### config.mk
export PLATFORM = asap7
export DESIGN_NAME = pretrigger_mc_flat
export DESIGN_NICKNAME = d
export VERILOG_FILES = /design/src/rtl/pretrigger_mc_if.sv /design/src/rtl/pretrigger_mc.sv /design/src/flat_wrapper.sv
export SDC_FILE = /design/constraint.sdc
export NUM_CORES = 1
export LEC_CHECK = 0
export BUFFER_PORTS_ARGS = -buffer_cell BUFx4_ASAP7_75t_R
export CAP_MARGIN = 5
export CORE_UTILIZATION = 55
export CORNER = TC
export DETAILED_ROUTE_END_ITERATION = 8
export GPL_TIMING_DRIVEN = 0
export HOLD_SLACK_MARGIN = 12.0
export PLACE_DENSITY = 0.88
export SLEW_MARGIN = 20
export SYNTH_ARGS = -nofsm -noshare
export SYNTH_HDL_FRONTEND = slang
export SYNTH_SLANG_ARGS = --single-unit
### constraint.sdc
# times in ps, capacitances in fF
create_clock -name clk -period 800 [get_ports clk]
set_input_delay 160 -clock clk [delete_from_list [all_inputs] [get_ports clk]]
set_output_delay 160 -clock clk [all_outputs]
set_load 0.5 [all_outputs]
### src/rtl/pretrigger_mc_if.sv
// Bus bundle for pretrigger_mc: channel hits, trigger configuration, test-pulse controls and trigger outputs.
interface pretrigger_mc_if #(
    parameter int N_CH       = 8,
    parameter int SIZE_DELAY = 4,
    parameter int SIZE_GATE  = 4,
    parameter int SIZE_DEAD  = 8,
    parameter int CNT_WIDTH  = 16
);
    localparam int TH_W = $clog2(N_CH + 1);

    logic [N_CH-1:0]       ch_in;
    logic [N_CH-1:0]       ch_mask;
    logic [TH_W-1:0]       threshold;
    logic [SIZE_GATE-1:0]  gate_len;
    logic [SIZE_DEAD-1:0]  dead_time;
    logic                  test_overlay;
    logic                  test_rate;
    logic [SIZE_DELAY-1:0] test_delay;
    logic                  trig_out;
    logic                  busy;
    logic                  test_pulse;
    logic [CNT_WIDTH-1:0]  trig_cnt;

    modport master (
        output ch_in, ch_mask, threshold, gate_len, dead_time,
               test_overlay, test_rate, test_delay,
        input  trig_out, busy, test_pulse, trig_cnt
    );

    modport slave (
        input  ch_in, ch_mask, threshold, gate_len, dead_time,
               test_overlay, test_rate, test_delay,
        output trig_out, busy, test_pulse, trig_cnt
    );
endinterface

### src/rtl/pretrigger_mc.sv
// Multi-channel majority pre-trigger: edge-detected hits open per-channel coincidence gates, a registered
// majority count fires a TRIG_LEN trigger followed by dead time. Test generator built under PRETRIG_TEST_GEN_EN.
module pretrigger_mc #(
    parameter int N_CH        = 8,
    parameter int SIZE_DELAY  = 4,
    parameter int SIZE_GATE   = 4,
    parameter int SIZE_DEAD   = 8,
    parameter int TRIG_LEN    = 4,
    parameter int TEST_PERIOD = 1000,
    parameter int CNT_WIDTH   = 16
) (
    input  logic           clk,
    input  logic           reset,
    pretrigger_mc_if.slave bus
);
    localparam int CW = $clog2(N_CH + 1);
    localparam int TW = (TRIG_LEN > 1) ? $clog2(TRIG_LEN) : 1;

    typedef enum logic [1:0] {IDLE, FIRE, DEAD} state_t;

    state_t               state, state_n;
    logic                 fire;
    logic [N_CH-1:0]      ch_q, ch_qq, hit, hit_eff, open_g;
    logic [SIZE_GATE-1:0] gate [N_CH];
    logic [CW-1:0]        pop, count;
    logic                 cond;
    logic                 inject;
    logic [TW-1:0]        tcnt;
    logic [SIZE_DEAD-1:0] dead_q, dcnt;
    logic [CNT_WIDTH-1:0] trig_cnt_q;

    always_ff @(posedge clk) begin
        if (reset) begin
            ch_q  <= '0;
            ch_qq <= '0;
        end else begin
            ch_q  <= bus.ch_in;
            ch_qq <= ch_q;
        end
    end

    assign hit = ch_q & ~ch_qq;

`ifdef PRETRIG_TEST_GEN_EN
    localparam int PW = $clog2(TEST_PERIOD);

    logic [PW-1:0]         per_cnt;
    logic [SIZE_DELAY-1:0] dly_cnt;
    logic                  pending, tick, pulse_now, test_pulse_q;

    assign tick      = bus.test_rate && (per_cnt == PW'(TEST_PERIOD - 1));
    assign pulse_now = bus.test_rate && pending && (dly_cnt == '0);

    always_ff @(posedge clk) begin
        if (reset || !bus.test_rate) begin
            per_cnt      <= '0;
            dly_cnt      <= '0;
            pending      <= 1'b0;
            test_pulse_q <= 1'b0;
        end else begin
            per_cnt      <= tick ? '0 : per_cnt + 1'b1;
            test_pulse_q <= pulse_now;
            if (pending) begin
                if (dly_cnt == '0) pending <= 1'b0;
                else               dly_cnt <= dly_cnt - 1'b1;
            end else if (tick) begin
                pending <= 1'b1;
                dly_cnt <= bus.test_delay;
            end
        end
    end

    // Gates load on the same edge that raises test_pulse, so injected pulses bypass the input registers.
    assign inject         = pulse_now & bus.test_overlay;
    assign bus.test_pulse = test_pulse_q;
`else
    logic unused_test;
    localparam int unused_cfg = TEST_PERIOD + SIZE_DELAY;

    assign unused_test    = bus.test_overlay ^ bus.test_rate ^ (^bus.test_delay);
    assign inject         = 1'b0;
    assign bus.test_pulse = 1'b0;
`endif

    assign hit_eff = hit | {N_CH{inject}};

    always_ff @(posedge clk) begin
        for (int unsigned i = 0; i < N_CH; i++) begin
            if (reset || fire)         gate[i] <= '0;
            else if (hit_eff[i])       gate[i] <= bus.gate_len;
            else if (gate[i] != '0)    gate[i] <= gate[i] - 1'b1;
        end
    end

    always_comb begin
        pop = '0;
        for (int unsigned i = 0; i < N_CH; i++) begin
            open_g[i] = (gate[i] != '0);
            pop = pop + CW'(open_g[i] & ~bus.ch_mask[i]);
        end
    end

    always_ff @(posedge clk) begin
        if (reset) count <= '0;
        else       count <= pop;
    end

    assign cond = (bus.threshold != '0) && (count >= bus.threshold);

    // A coincidence present as dead time expires re-fires directly, giving a TRIG_LEN+dead_time minimum period.
    always_comb begin
        state_n = state;
        fire    = 1'b0;
        case (state)
            IDLE: begin
                if (cond) begin
                    state_n = FIRE;
                    fire    = 1'b1;
                end
            end
            FIRE: begin
                if (tcnt == '0) state_n = (dead_q != '0) ? DEAD : IDLE;
            end
            DEAD: begin
                if (dcnt == '0) begin
                    if (cond) begin
                        state_n = FIRE;
                        fire    = 1'b1;
                    end else begin
                        state_n = IDLE;
                    end
                end
            end
            default: state_n = IDLE;
        endcase
    end

    always_ff @(posedge clk) begin
        if (reset) begin
            state      <= IDLE;
            tcnt       <= '0;
            dead_q     <= '0;
            dcnt       <= '0;
            trig_cnt_q <= '0;
        end else begin
            state <= state_n;
            if (fire) begin
                tcnt   <= TW'(TRIG_LEN - 1);
                dead_q <= bus.dead_time;
                if (trig_cnt_q != '1) trig_cnt_q <= trig_cnt_q + 1'b1;
            end else if (state == FIRE && tcnt != '0) begin
                tcnt <= tcnt - 1'b1;
            end
            if (state == FIRE && state_n == DEAD)   dcnt <= dead_q - 1'b1;
            else if (state == DEAD && dcnt != '0)   dcnt <= dcnt - 1'b1;
        end
    end

    assign bus.trig_out = (state == FIRE);
    assign bus.busy     = (state != IDLE);
    assign bus.trig_cnt = trig_cnt_q;
endmodule

### src/flat_wrapper.sv
// flat-port wrapper written by rule: the top's interface ports become plain ports
module pretrigger_mc_flat 
#(
    parameter int N_CH        = 8,
    parameter int SIZE_DELAY  = 4,
    parameter int SIZE_GATE   = 4,
    parameter int SIZE_DEAD   = 8,
    parameter int TRIG_LEN    = 4,
    parameter int TEST_PERIOD = 1000,
    parameter int CNT_WIDTH   = 16
)
  (clk, reset, bus_ch_in, bus_ch_mask, bus_threshold, bus_gate_len, bus_dead_time, bus_test_overlay, bus_test_rate, bus_test_delay, bus_trig_out, bus_busy, bus_test_pulse, bus_trig_cnt);
  pretrigger_mc_if #(.N_CH(N_CH), .SIZE_DELAY(SIZE_DELAY), .SIZE_GATE(SIZE_GATE), .SIZE_DEAD(SIZE_DEAD), .CNT_WIDTH(CNT_WIDTH)) bus_i ();
  input  logic clk;
  input  logic reset;
  input wire logic [$bits(bus_i.ch_in)-1:0] bus_ch_in;
  input wire logic [$bits(bus_i.ch_mask)-1:0] bus_ch_mask;
  input wire logic [$bits(bus_i.threshold)-1:0] bus_threshold;
  input wire logic [$bits(bus_i.gate_len)-1:0] bus_gate_len;
  input wire logic [$bits(bus_i.dead_time)-1:0] bus_dead_time;
  input wire logic [$bits(bus_i.test_overlay)-1:0] bus_test_overlay;
  input wire logic [$bits(bus_i.test_rate)-1:0] bus_test_rate;
  input wire logic [$bits(bus_i.test_delay)-1:0] bus_test_delay;
  output wire logic [$bits(bus_i.trig_out)-1:0] bus_trig_out;
  output wire logic [$bits(bus_i.busy)-1:0] bus_busy;
  output wire logic [$bits(bus_i.test_pulse)-1:0] bus_test_pulse;
  output wire logic [$bits(bus_i.trig_cnt)-1:0] bus_trig_cnt;
  assign bus_i.ch_in = bus_ch_in;
  assign bus_i.ch_mask = bus_ch_mask;
  assign bus_i.threshold = bus_threshold;
  assign bus_i.gate_len = bus_gate_len;
  assign bus_i.dead_time = bus_dead_time;
  assign bus_i.test_overlay = bus_test_overlay;
  assign bus_i.test_rate = bus_test_rate;
  assign bus_i.test_delay = bus_test_delay;
  assign bus_trig_out = bus_i.trig_out;
  assign bus_busy = bus_i.busy;
  assign bus_test_pulse = bus_i.test_pulse;
  assign bus_trig_cnt = bus_i.trig_cnt;
  pretrigger_mc #(.N_CH(N_CH), .SIZE_DELAY(SIZE_DELAY), .SIZE_GATE(SIZE_GATE), .SIZE_DEAD(SIZE_DEAD), .TRIG_LEN(TRIG_LEN), .TEST_PERIOD(TEST_PERIOD), .CNT_WIDTH(CNT_WIDTH)) u_core (.clk(clk), .reset(reset), .bus(bus_i));
endmodule
==> flow_summary.yaml, run 1 <==
timing:
  relSlewSlack_pct: 72.0
  setup_slack_ps: 297
  tightest_slew_ps: 89.5
  layout_min_cycle_time_ps: 503
  maxSlewViolCount: 0
  setup_viol: 0
  rsz0062_at_grt: "no"
  fmax_mhz: 1990
  finClkSkew_ps: 4.18
  hold_viol_final: 0
  fin_tns_setup_ps: 0
  fin_crit_sh_pct: 62.8
  whs_ps: 52.0
clock_tree:
  clk_latency_ps: 65
  cts.htree.levels: 3
  hold_buffers: 0
  cts_buffers: 9
  cts_root_buf: "BUFx4"
  path_clk_slew_ps: 26
  cts.path.max_buffers: 2
  cts_tree: "done"
  post-cts-setup-buffers: 0
  cts_sinks: 88
  cts_resized: 0
critical_path:
  critPathRequiredTime_ps: 851
  worstRegToRegCells: 11
  reg2reg_slack_ps: 299
  cp-end-kind: "register"
  cp_max_fo: 4
  slowest_stage: "FAx1"
  max_stage_delay_ps: 65
  reg2reg_to: "u_core.count[3]"
  start_kind: "primary input"
  path_cells: "BUFx4 > AOI21x1 > FAx1 > INVx1 > FAx1 > INVx1 > FAx1 > OR3x1 > OR2x2 > OR4x1 > INVx1"
  path_class: "primary input to register"
  arrival_ps: 554
  path_buf_inv: 4
  path_delay_family: "adder cells"
  r2r-start: "u_core.gate[0][0]"
power:
  leakage_nw: 68.1
  swShare_pct: 30.1
  irDropWorstVdd_mv: 2.41
  p_switching_w: 0.000120
  clockPowerShare_pct: 25.1
  pwr-share-comb_pct: 32.9
  p_int_w: 0.000279
  pwr-share-seq_pct: 41.9
  power_density_nw_per_um2: 5430
yosys:
  ys_seq_area_share_pct: 40.2
  synth-seq-cells: 88
  yosysWarnings: 1
  synthTopCellsByArea: "DFFHQNx1, AND2x2, XNOR2x2"
  syn_area_um2: 63.8
  syn_inst: 487
  synth_top_area_share_pct: 40.2
  syn_nets: 531
  ys_types: 29
  syn_avg_cell_area_um2: 0.131
  synth_top_area_cell: "DFFHQNx1"
routing:
  wire_per_inst_um: 1.73
  wl_um: 1090
  wl_m3_um: 523
  routed.top_layer: "M5"
  initialDrtViolationCount: 60
  wl_m2_um: 425
  via_count: 4238
  vias_per_cell: 6.72
  drc: 0
  wl_m4_um: 116
  drtAntennaViolNets: 0
  drt-pass1-iter-count: 2
global_route:
  grt_max_degree: 15
  track_usage_pct: 8.42
  first_global_vias: 4115
  grt_pass1_wl_um: 1810
  grt_overflow: 0
place:
  placed_cells: 615
  hpwl_um: 821
  gp_congestion: 0.531
  portBuffers: 50
  dp_slack_ps: 232
floorplanning:
  rows: 39
  start_util_pct: 56.7
  core_area_um2: 113
  pin_count: 59
  dieArea_um2: 163
  die_w_um: 12.8
  die_h_um: 12.8
final_layout:
  fin_cells: 631
  fin_nets: 592
  layout-area-overhead-vs-synth_pct: 15.2
  drive_above_1_share_pct: 37.1
  diodes: 0
  fillers: 597
hold_path:
  hold_path_class: "register to register"
  hold_start: "u_core.ch_q[6]"
  hold_depth: 1
  worstHoldEndpoint: "u_core.ch_qq[6]"
outcome:
  status: "finished, final reports clean"
run:
  cap_violations: 0
sequential cells by signal (all words and copies together) (netlist names):
signal	flops
u_core.count	4
u_core.tcnt	2
u_core.state	2
u_core.ch_qq	8
u_core.dead_q	8
u_core.gate	32
u_core.dcnt	8
u_core.ch_q	8
u_core.bus.trig_cnt	16
cells in the mapped netlist, drive strengths merged:
master	n
AND3	40
DFFHQN	88
NAND3	2
INV	43
OR3	8
AOI22	2
OAI22	1
FA	4
NOR3	6
OR5	1
AND2	67
NAND2	40
AOI21	19
OAI21	3
AO21	35
AO22	11
BUF	14
AO32	2
AOI211	1
AND4	12
OR2	3
OA211	20
NOR2	24
XOR2	2
XNOR2	23
OA21	8
TIELO	1
OR4	7
cell usage in the layout, fill, tap and decap left out, drive strengths merged:
master / n
DFFHQN: 88
BUF: 79
AND2: 67
INV: 44
AND3: 40
NAND2: 40
AO21: 35
NOR2: 24
XNOR2: 23
OA211: 20
AOI21: 19
AND4: 12
AO22: 11
OR3: 8
OA21: 8
OR4: 7
NOR3: 6
FA: 4
OR2: 3
OAI21: 3
AOI22: 2
NAND3: 2
AO32: 2
XOR2: 2
OAI22: 1
OR5: 1
AOI211: 1
TIELO: 1
worst max path at each step:
stage,depth (start not counted),from,endpoint,slack [ps]
6_report,11,bus_ch_mask[0],u_core.count[3],297
5_1_grt,11,u_core.gate[3][0],u_core.count[3],284
4_1_cts,11,bus_ch_mask[0],u_core.count[3],303
3_5_place_dp,11,bus_ch_mask[0],u_core.count[3],232
3_3_place_gp,11,bus_ch_mask[0],u_core.count[3],237
2_1_floorplan,10,bus_ch_mask[0],u_core.count[3],291
worst reg2reg max path: stages (launching register included):
cell and delay (ps):
DFFHQNx1 69, AND3x1 48, AOI21x1 21, FAx1 66
INVx1 18, FAx1 55, INVx1 18, FAx1 65
OR3x1 47, OR2x2 33, OR4x1 39, INVx1 10
power groups by stage:
| stage | sequential (W) | clock (W) | combinational [W] |
|---|---|---|---|
| floorplan | 0.000171 | 0 | 0.000115 |
| global placement | 0.000173 | 0 | 0.000129 |
| detailed placement | 0.000173 | 0 | 0.000131 |
| CTS | 0.000167 | 0.000101 | 0.000132 |
| global route | 0.000168 | 0.000105 | 0.000138 |
| finish | 0.000167 | 0.000100 | 0.000131 |
cell type report:
cell class              count  area, um2  share of cell area (%)
tie cells                   1     0.0437                  0.0595
clock inverters             1      0.102                   0.139
multi-input cells         341       35.2                    47.9
well taps                  78       2.27                    3.09
inverters                  43       1.88                    2.56
repair buffers             50       5.10                    6.94
flip-flops and latches     88       25.7                    34.9
clock buffers              15       2.25                    3.05
plain buffers              14       1.02                    1.39
cells by family (layout without fill, tap and decap cells):
| group | Yosys count | after routing | synth area share (%) |
|---|---|---|---|
| XOR/XNOR | 25 | 25 | 6.29 |
| adder cells (fa/ha/maj) | 4 | 4 | 1.28 |
| other | 1 | 1 | 0.0686 |
| buffers and inverters | 57 | 123 | 4.55 |
| AO/OA/AOI/OAI | 102 | 102 | 17.3 |
| flip-flops | 88 | 88 | 40.2 |
| AND/OR/NAND/NOR | 210 | 210 | 30.2 |
routing by layer:
layer  up-vias  GRT usage (%)
M2        2237           19.3
M1        1757              -
M6           0              0
M5           0           2.28
M7           -              0
M4          34           2.89
M3         210           16.7
through the flow:
| step | instance area (um2) | total power, W | util [%] |
|---|---|---|---|
| after CTS | 73.5 | 0.000400 | 65.3 |
| after floorplan | 63.8 | 0.000286 | - |
| after detailed placement | 71.2 | 0.000304 | 63.2 |
| final | 73.5 | 0.000399 | 65.3 |
| after global routing | 73.5 | 0.000411 | 65.3 |
| after global placement | 71.2 | 0.000301 | 63.2 |
Note: power is estimated with default switching activity, not from simulation.
==> inputs of run 2 (changes only) <==
--- a/config.mk
+++ b/config.mk
@@ -7,12 +7,12 @@
 export LEC_CHECK = 0
 export BUFFER_PORTS_ARGS = -buffer_cell BUFx4_ASAP7_75t_R
 export CAP_MARGIN = 5
-export CORE_UTILIZATION = 55
+export CORE_UTILIZATION = 53
 export CORNER = TC
 export DETAILED_ROUTE_END_ITERATION = 8
 export GPL_TIMING_DRIVEN = 0
 export HOLD_SLACK_MARGIN = 12.0
-export PLACE_DENSITY = 0.88
+export PLACE_DENSITY = 0.89
 export SLEW_MARGIN = 20
 export SYNTH_ARGS = -nofsm -noshare
 export SYNTH_HDL_FRONTEND = slang
==> constraint.sdc (replaced) <==
# times in ps, capacitances in fF
create_clock -name clk -period 440 [get_ports clk]
set_input_delay 88 -clock clk [delete_from_list [all_inputs] [get_ports clk]]
set_output_delay 88 -clock clk [all_outputs]
set_load 0.5 [all_outputs]
==> run 2 against run 1 <==
The flow now finishes with violations (negative setup slack). Combinational power grew 110%. Largest cell class unchanged. Highest routed layer unchanged. Clock skew grew 0.37 ps. Total power grew 95%. Via count grew 1.8%. Critical path depth grew 1. Critical endpoint unchanged. Core utilization shrank 0.84 points.
==> flow_summary.yaml, run 2 (synthesis gave the netlist of run 1 again) <==
outcome:
  status: "finished, violations left"
  violations: "negative setup slack"
routing:
  wl_m2_um: 419
  via_count: 4313
  wl_m3_um: 526
  drtAntennaViolNets: 0
  wl_um: 1100
  drc: 0
  wire_per_inst_um: 1.68
  wl_m4_um: 120
  initialDrtViolationCount: 76
  drt-pass1-iter-count: 4
  vias_per_cell: 6.63
timing:
  setup_viol: 1
  rsz0062_at_grt: "yes"
  finClkSkew_ps: 4.55
  relSlewSlack_pct: 71.5
  fmax_mhz: 2260
  maxSlewViolCount: 0
  hold_viol_final: 0
  layout_min_cycle_time_ps: 443
  whs_ps: 45.2
  fin_crit_sh_pct: 101
  tightest_slew_ps: 91.4
  setup_slack_ps: -3.05
final_layout:
  final_common_cell: "DFFHQNx1"
  regMostFlops: "u_core.gate"
  fin_util_pct: 64.5
  final_cell_area_um2: 75.9
  drive_above_1_share_pct: 39.6
  layout-area-overhead-vs-synth_pct: 19.0
  largest_reg_flops: 32
  layout_common_cells: "DFFHQNx1, AND2x2, BUFx4, INVx1, NAND2x1"
  fin_nets: 610
  diodes: 0
critical_path:
  cp_max_fo: 4
  path_class: "register to register"
  cp-end-kind: "register"
  reg2reg_slack_ps: -3
  critPathRequiredTime_ps: 494
  start_kind: "register"
  arrival_ps: 497
global_route:
  first_global_vias: 4121
  grt_pass1_wl_um: 1790
  grt_max_degree: 15
  track_usage_pct: 8.30
  grt_overflow: 0
place:
  portBuffers: 50
  gp_congestion: 0.562
  placed_cell_area_um2: 71.5
  hpwl_um: 793
power:
  power_density_nw_per_um2: 10300
  irDropWorstVdd_mv: 4.77
  p_total_w: 0.000780
  leakage_nw: 71.8
hold_path:
  hold_path_class: "primary input to register"
clock_tree:
  cts_tree: "done"
  hold_buffers: 0
  cts_root_buf: "BUFx4"
  path_clk_slew_ps: 26
  clk_latency_ps: 66
  cts.htree.levels: 3
  cts_buffers: 9
  cts_sinks: 88
  cts.path.max_buffers: 2
floorplanning:
  core_area_um2: 118
  pin_count: 59
  dieArea_um2: 168
  die_w_um: 13.0
  die_h_um: 13.0
  rows: 40
  start_util_pct: 54.1
run:
  cap_violations: 0
[run 2: report_power, final]
part | internal [W] | total [W] | leakage [nW] | switching [W]
Clock | 0.000126 | 0.000207 | 3.94 | 0.0000813
Sequential | 0.000277 | 0.000302 | 19.6 | 0.0000255
Combinational | 0.000152 | 0.000270 | 48.3 | 0.000118
Total | 0.000555 | 0.000780 | 71.8 | 0.000225
[run 2: critical path, cell delays in order (launching register included)]
cell	delay, ps
DFFHQNx1	59
AND3x4	34
AOI21x1	17
FAx1	52
INVx1	18
FAx1	52
INVx1	19
FAx1	20
INVx1	21
FAx1	58
OR2x2	37
OR4x1	34
INVx1	9
[run 2: path summary, 6_finish.rpt]
| path | to | cells past startpoint | startpoint |
|---|---|---|---|
| min reg2reg | u_core.ch_qq[0] | 1 | u_core.ch_q[0] |
| min | u_core.ch_q[6] | 2 | bus_ch_in[6] |
| max | u_core.count[3] | 12 | u_core.gate[0][2] |
| max reg2reg | u_core.count[3] | 12 | u_core.gate[0][2] |
[run 2: per-stage QoR]
stage | instances | setup TNS (ps) | worst slack, ps
finish | 651 | -3.05 | -3.05
global route | 651 | -47.3 | -23.4
CTS | 650 | 0 | 0.395
detailed placement | 617 | -131 | -59.8
global placement | 617 | -110 | -52.9
floorplan | 487 | -15.5 | -12.8
[run 2: cell type report]
class	count	area, um2
tap	80	2.33
buffer	14	1.02
clock buffer	16	2.78
timing repair buffer	68	6.68
sequential	88	25.7
fill	578	41.9
multi-input combinational	341	35.5
inverter	43	1.88
tie	1	0.0437
[run 2: metal layers]
metal  part of all wire (%)  GRT usage (%)
M7                        0              0
M6                        0              0
M5                      2.6           2.55
M4                       11           3.57
M3                       48           16.3
M2                       38           18.3
[run 2: timing repair]
item	CTS	global route
pin swaps	10	6
gates resized for setup	1	0
setup endpoints to repair	3	3
setup buffers	17	1
==> inputs of run 3 (changes only) <==
--- a/config.mk
+++ b/config.mk
@@ -12,7 +12,7 @@
 export DETAILED_ROUTE_END_ITERATION = 8
 export GPL_TIMING_DRIVEN = 0
 export HOLD_SLACK_MARGIN = 12.0
-export PLACE_DENSITY = 0.89
+export PLACE_DENSITY = 0.87
 export SLEW_MARGIN = 20
 export SYNTH_ARGS = -nofsm -noshare
 export SYNTH_HDL_FRONTEND = slang
==> run 3 against run 2 <==
The run still ends with negative setup slack unresolved. Flip-flop and latch count stayed put. Combinational power hardly changed. Global-route usage is 0.37 points higher. Fmax is 0.45% lower. Core utilization is 0.63 points lower. Clock-buffer cell count is 2 lower. Non-clock buffer count is 1 higher. Die area stayed put. Critical path depth stayed put. Critical path type unchanged. Largest power group unchanged.
==> flow_summary.yaml, run 3 (synthesis gave the netlist of run 1 again) <==
timing:
  layout_min_cycle_time_ps: 445
  finClkSkew_ps: 4.45
  fmax_mhz: 2250
  tightest_slew_ps: 91.8
  setup_slack_ps: -5.06
  rsz0062_at_grt: "yes"
  fin_crit_sh_pct: 101
  maxSlewViolCount: 0
  hold_viol_final: 0
  relSlewSlack_pct: 71.3
  setup_viol: 1
floorplanning:
  start_util_pct: 54.1
  dieArea_um2: 168
  die_w_um: 13.0
  die_h_um: 13.0
  rows: 40
  pin_count: 59
  core_area_um2: 118
final_layout:
  fin_util_pct: 63.8
  layout-area-overhead-vs-synth_pct: 17.9
  fin_cells: 652
  drive_above_1_share_pct: 39.7
  layout_common_cells: "DFFHQNx1, AND2x2, BUFx4, INVx1, NAND2x1"
  final_cell_area_um2: 75.2
  fillers: 599
  largest_reg_flops: 32
  fin_nets: 611
  diodes: 0
  final_common_cell: "DFFHQNx1"
  regMostFlops: "u_core.gate"
critical_path:
  cp_max_fo: 4
  arrival_ps: 499
  reg2reg_to: "u_core.count[3]"
  path_delay_family: "adder cells"
  r2r-start: "u_core.gate[3][2]"
  start_kind: "register"
  reg2reg_slack_ps: -5
  critPathRequiredTime_ps: 494
  path_buf_inv: 4
  path_class: "register to register"
  path_cells: "AND3x4 > AOI21x1 > FAx1 > INVx1 > FAx1 > INVx1 > FAx1 > INVx1 > FAx1 > OR2x2 > OR4x1 > INVx1"
  max_stage_delay_ps: 61
  cp-end-kind: "register"
  slowest_stage: "DFFHQNx1"
  worstRegToRegCells: 12
routing:
  drt-pass1-iter-count: 3
  wl_um: 1140
  drc: 0
  via_count: 4407
  vias_per_cell: 6.76
  initialDrtViolationCount: 91
  wire_per_inst_um: 1.75
  drtAntennaViolNets: 0
global_route:
  grt_max_degree: 15
  first_global_vias: 4386
  grt_overflow: 0
  grt_pass1_wl_um: 1900
  track_usage_pct: 8.67
hold_path:
  hold_depth: 2
  worstHoldEndpoint: "u_core.ch_q[4]"
  hold_path_class: "primary input to register"
  hold_start: "bus_ch_in[4]"
outcome:
  violations: "negative setup slack"
  status: "finished, violations left"
clock_tree:
  clk_latency_ps: 65
  cts_tree: "done"
  cts_buffers: 9
  cts_root_buf: "BUFx4"
  cts_sinks: 88
  cts.htree.levels: 3
  cts.path.max_buffers: 2
  path_clk_slew_ps: 27
place:
  gp_congestion: 0.543
  portBuffers: 50
  placed_cells: 617
  dp_slack_ps: -59.5
  hpwl_um: 837
  placed_cell_area_um2: 71.5
power:
  power_density_nw_per_um2: 9730
  leakage_nw: 70.4
  irDropWorstVdd_mv: 4.92
run:
  cap_violations: 0
-- run 3: cell types whose count changed in the layout (fill, tap and decap cells not counted), sizes merged --
cell | previous run | this run
INV | 43 | 45
BUF | 98 | 97
-- run 3: timing repair --
item,4_1_cts,5_1_grt
gates resized for setup,1,0
hold buffers,0,0
setup buffers,12,7
pin swaps,8,9
endpoints found under the setup margin,3,3
-- run 3: how the worst max path moves through the flow --
stage                 endpoint               from  cells past startpoint
3_3_place_gp   u_core.count[3]     bus_ch_mask[0]                     11
4_1_cts        u_core.count[3]  u_core.gate[0][0]                     12
3_5_place_dp   u_core.count[3]     bus_ch_mask[0]                     11
2_1_floorplan  u_core.count[3]  u_core.gate[0][0]                     11
6_report       u_core.count[3]  u_core.gate[3][2]                     12
5_1_grt        u_core.count[3]  u_core.gate[1][0]                     12
-- run 3: where the power goes --
group,switching (W),internal [W]
sequential,0.0000258,0.000277
combinational,0.000119,0.000154
clock,0.0000801,0.0000761
total,0.000225,0.000507
-- run 3: metrics by stage --
step                setup TNS, ps  hold slack, ps  power (W)
floorplan                   -15.5            53.1   0.000524
global placement             -111            54.1   0.000551
detailed placement           -129            54.2   0.000556
CTS                         -10.2            44.0   0.000723
global route                -81.0            40.9   0.000755
finish                      -5.06            46.2   0.000732
-- run 3: routing by layer --
| layer | GRT usage, % | wire length, um | vias up |
|---|---|---|---|
| M7 | 0 | 0 | - |
| M6 | 0 | 0 | 0 |
| M5 | 3.19 | 36 | 0 |
| M4 | 2.66 | 101 | 37 |
| M3 | 18.2 | 571 | 212 |
| M2 | 18.3 | 431 | 2363 |
| M1 | - | - | 1795 |
-- run 3: layout make-up --
| type | count | area (um2) | area share, % |
|---|---|---|---|
| Inverter | 43 | 1.88 | 2.50 |
| Tie cell | 1 | 0.0437 | 0.0582 |
| Clock inverter | 2 | 0.190 | 0.252 |
| Tap cell | 80 | 2.33 | 3.10 |
| Multi-Input combinational cell | 341 | 35.5 | 47.3 |
| Sequential cell | 88 | 25.7 | 34.1 |
| Clock buffer | 14 | 1.76 | 2.35 |
| Buffer | 14 | 1.02 | 1.36 |
| Timing Repair Buffer | 69 | 6.77 | 9.00 |
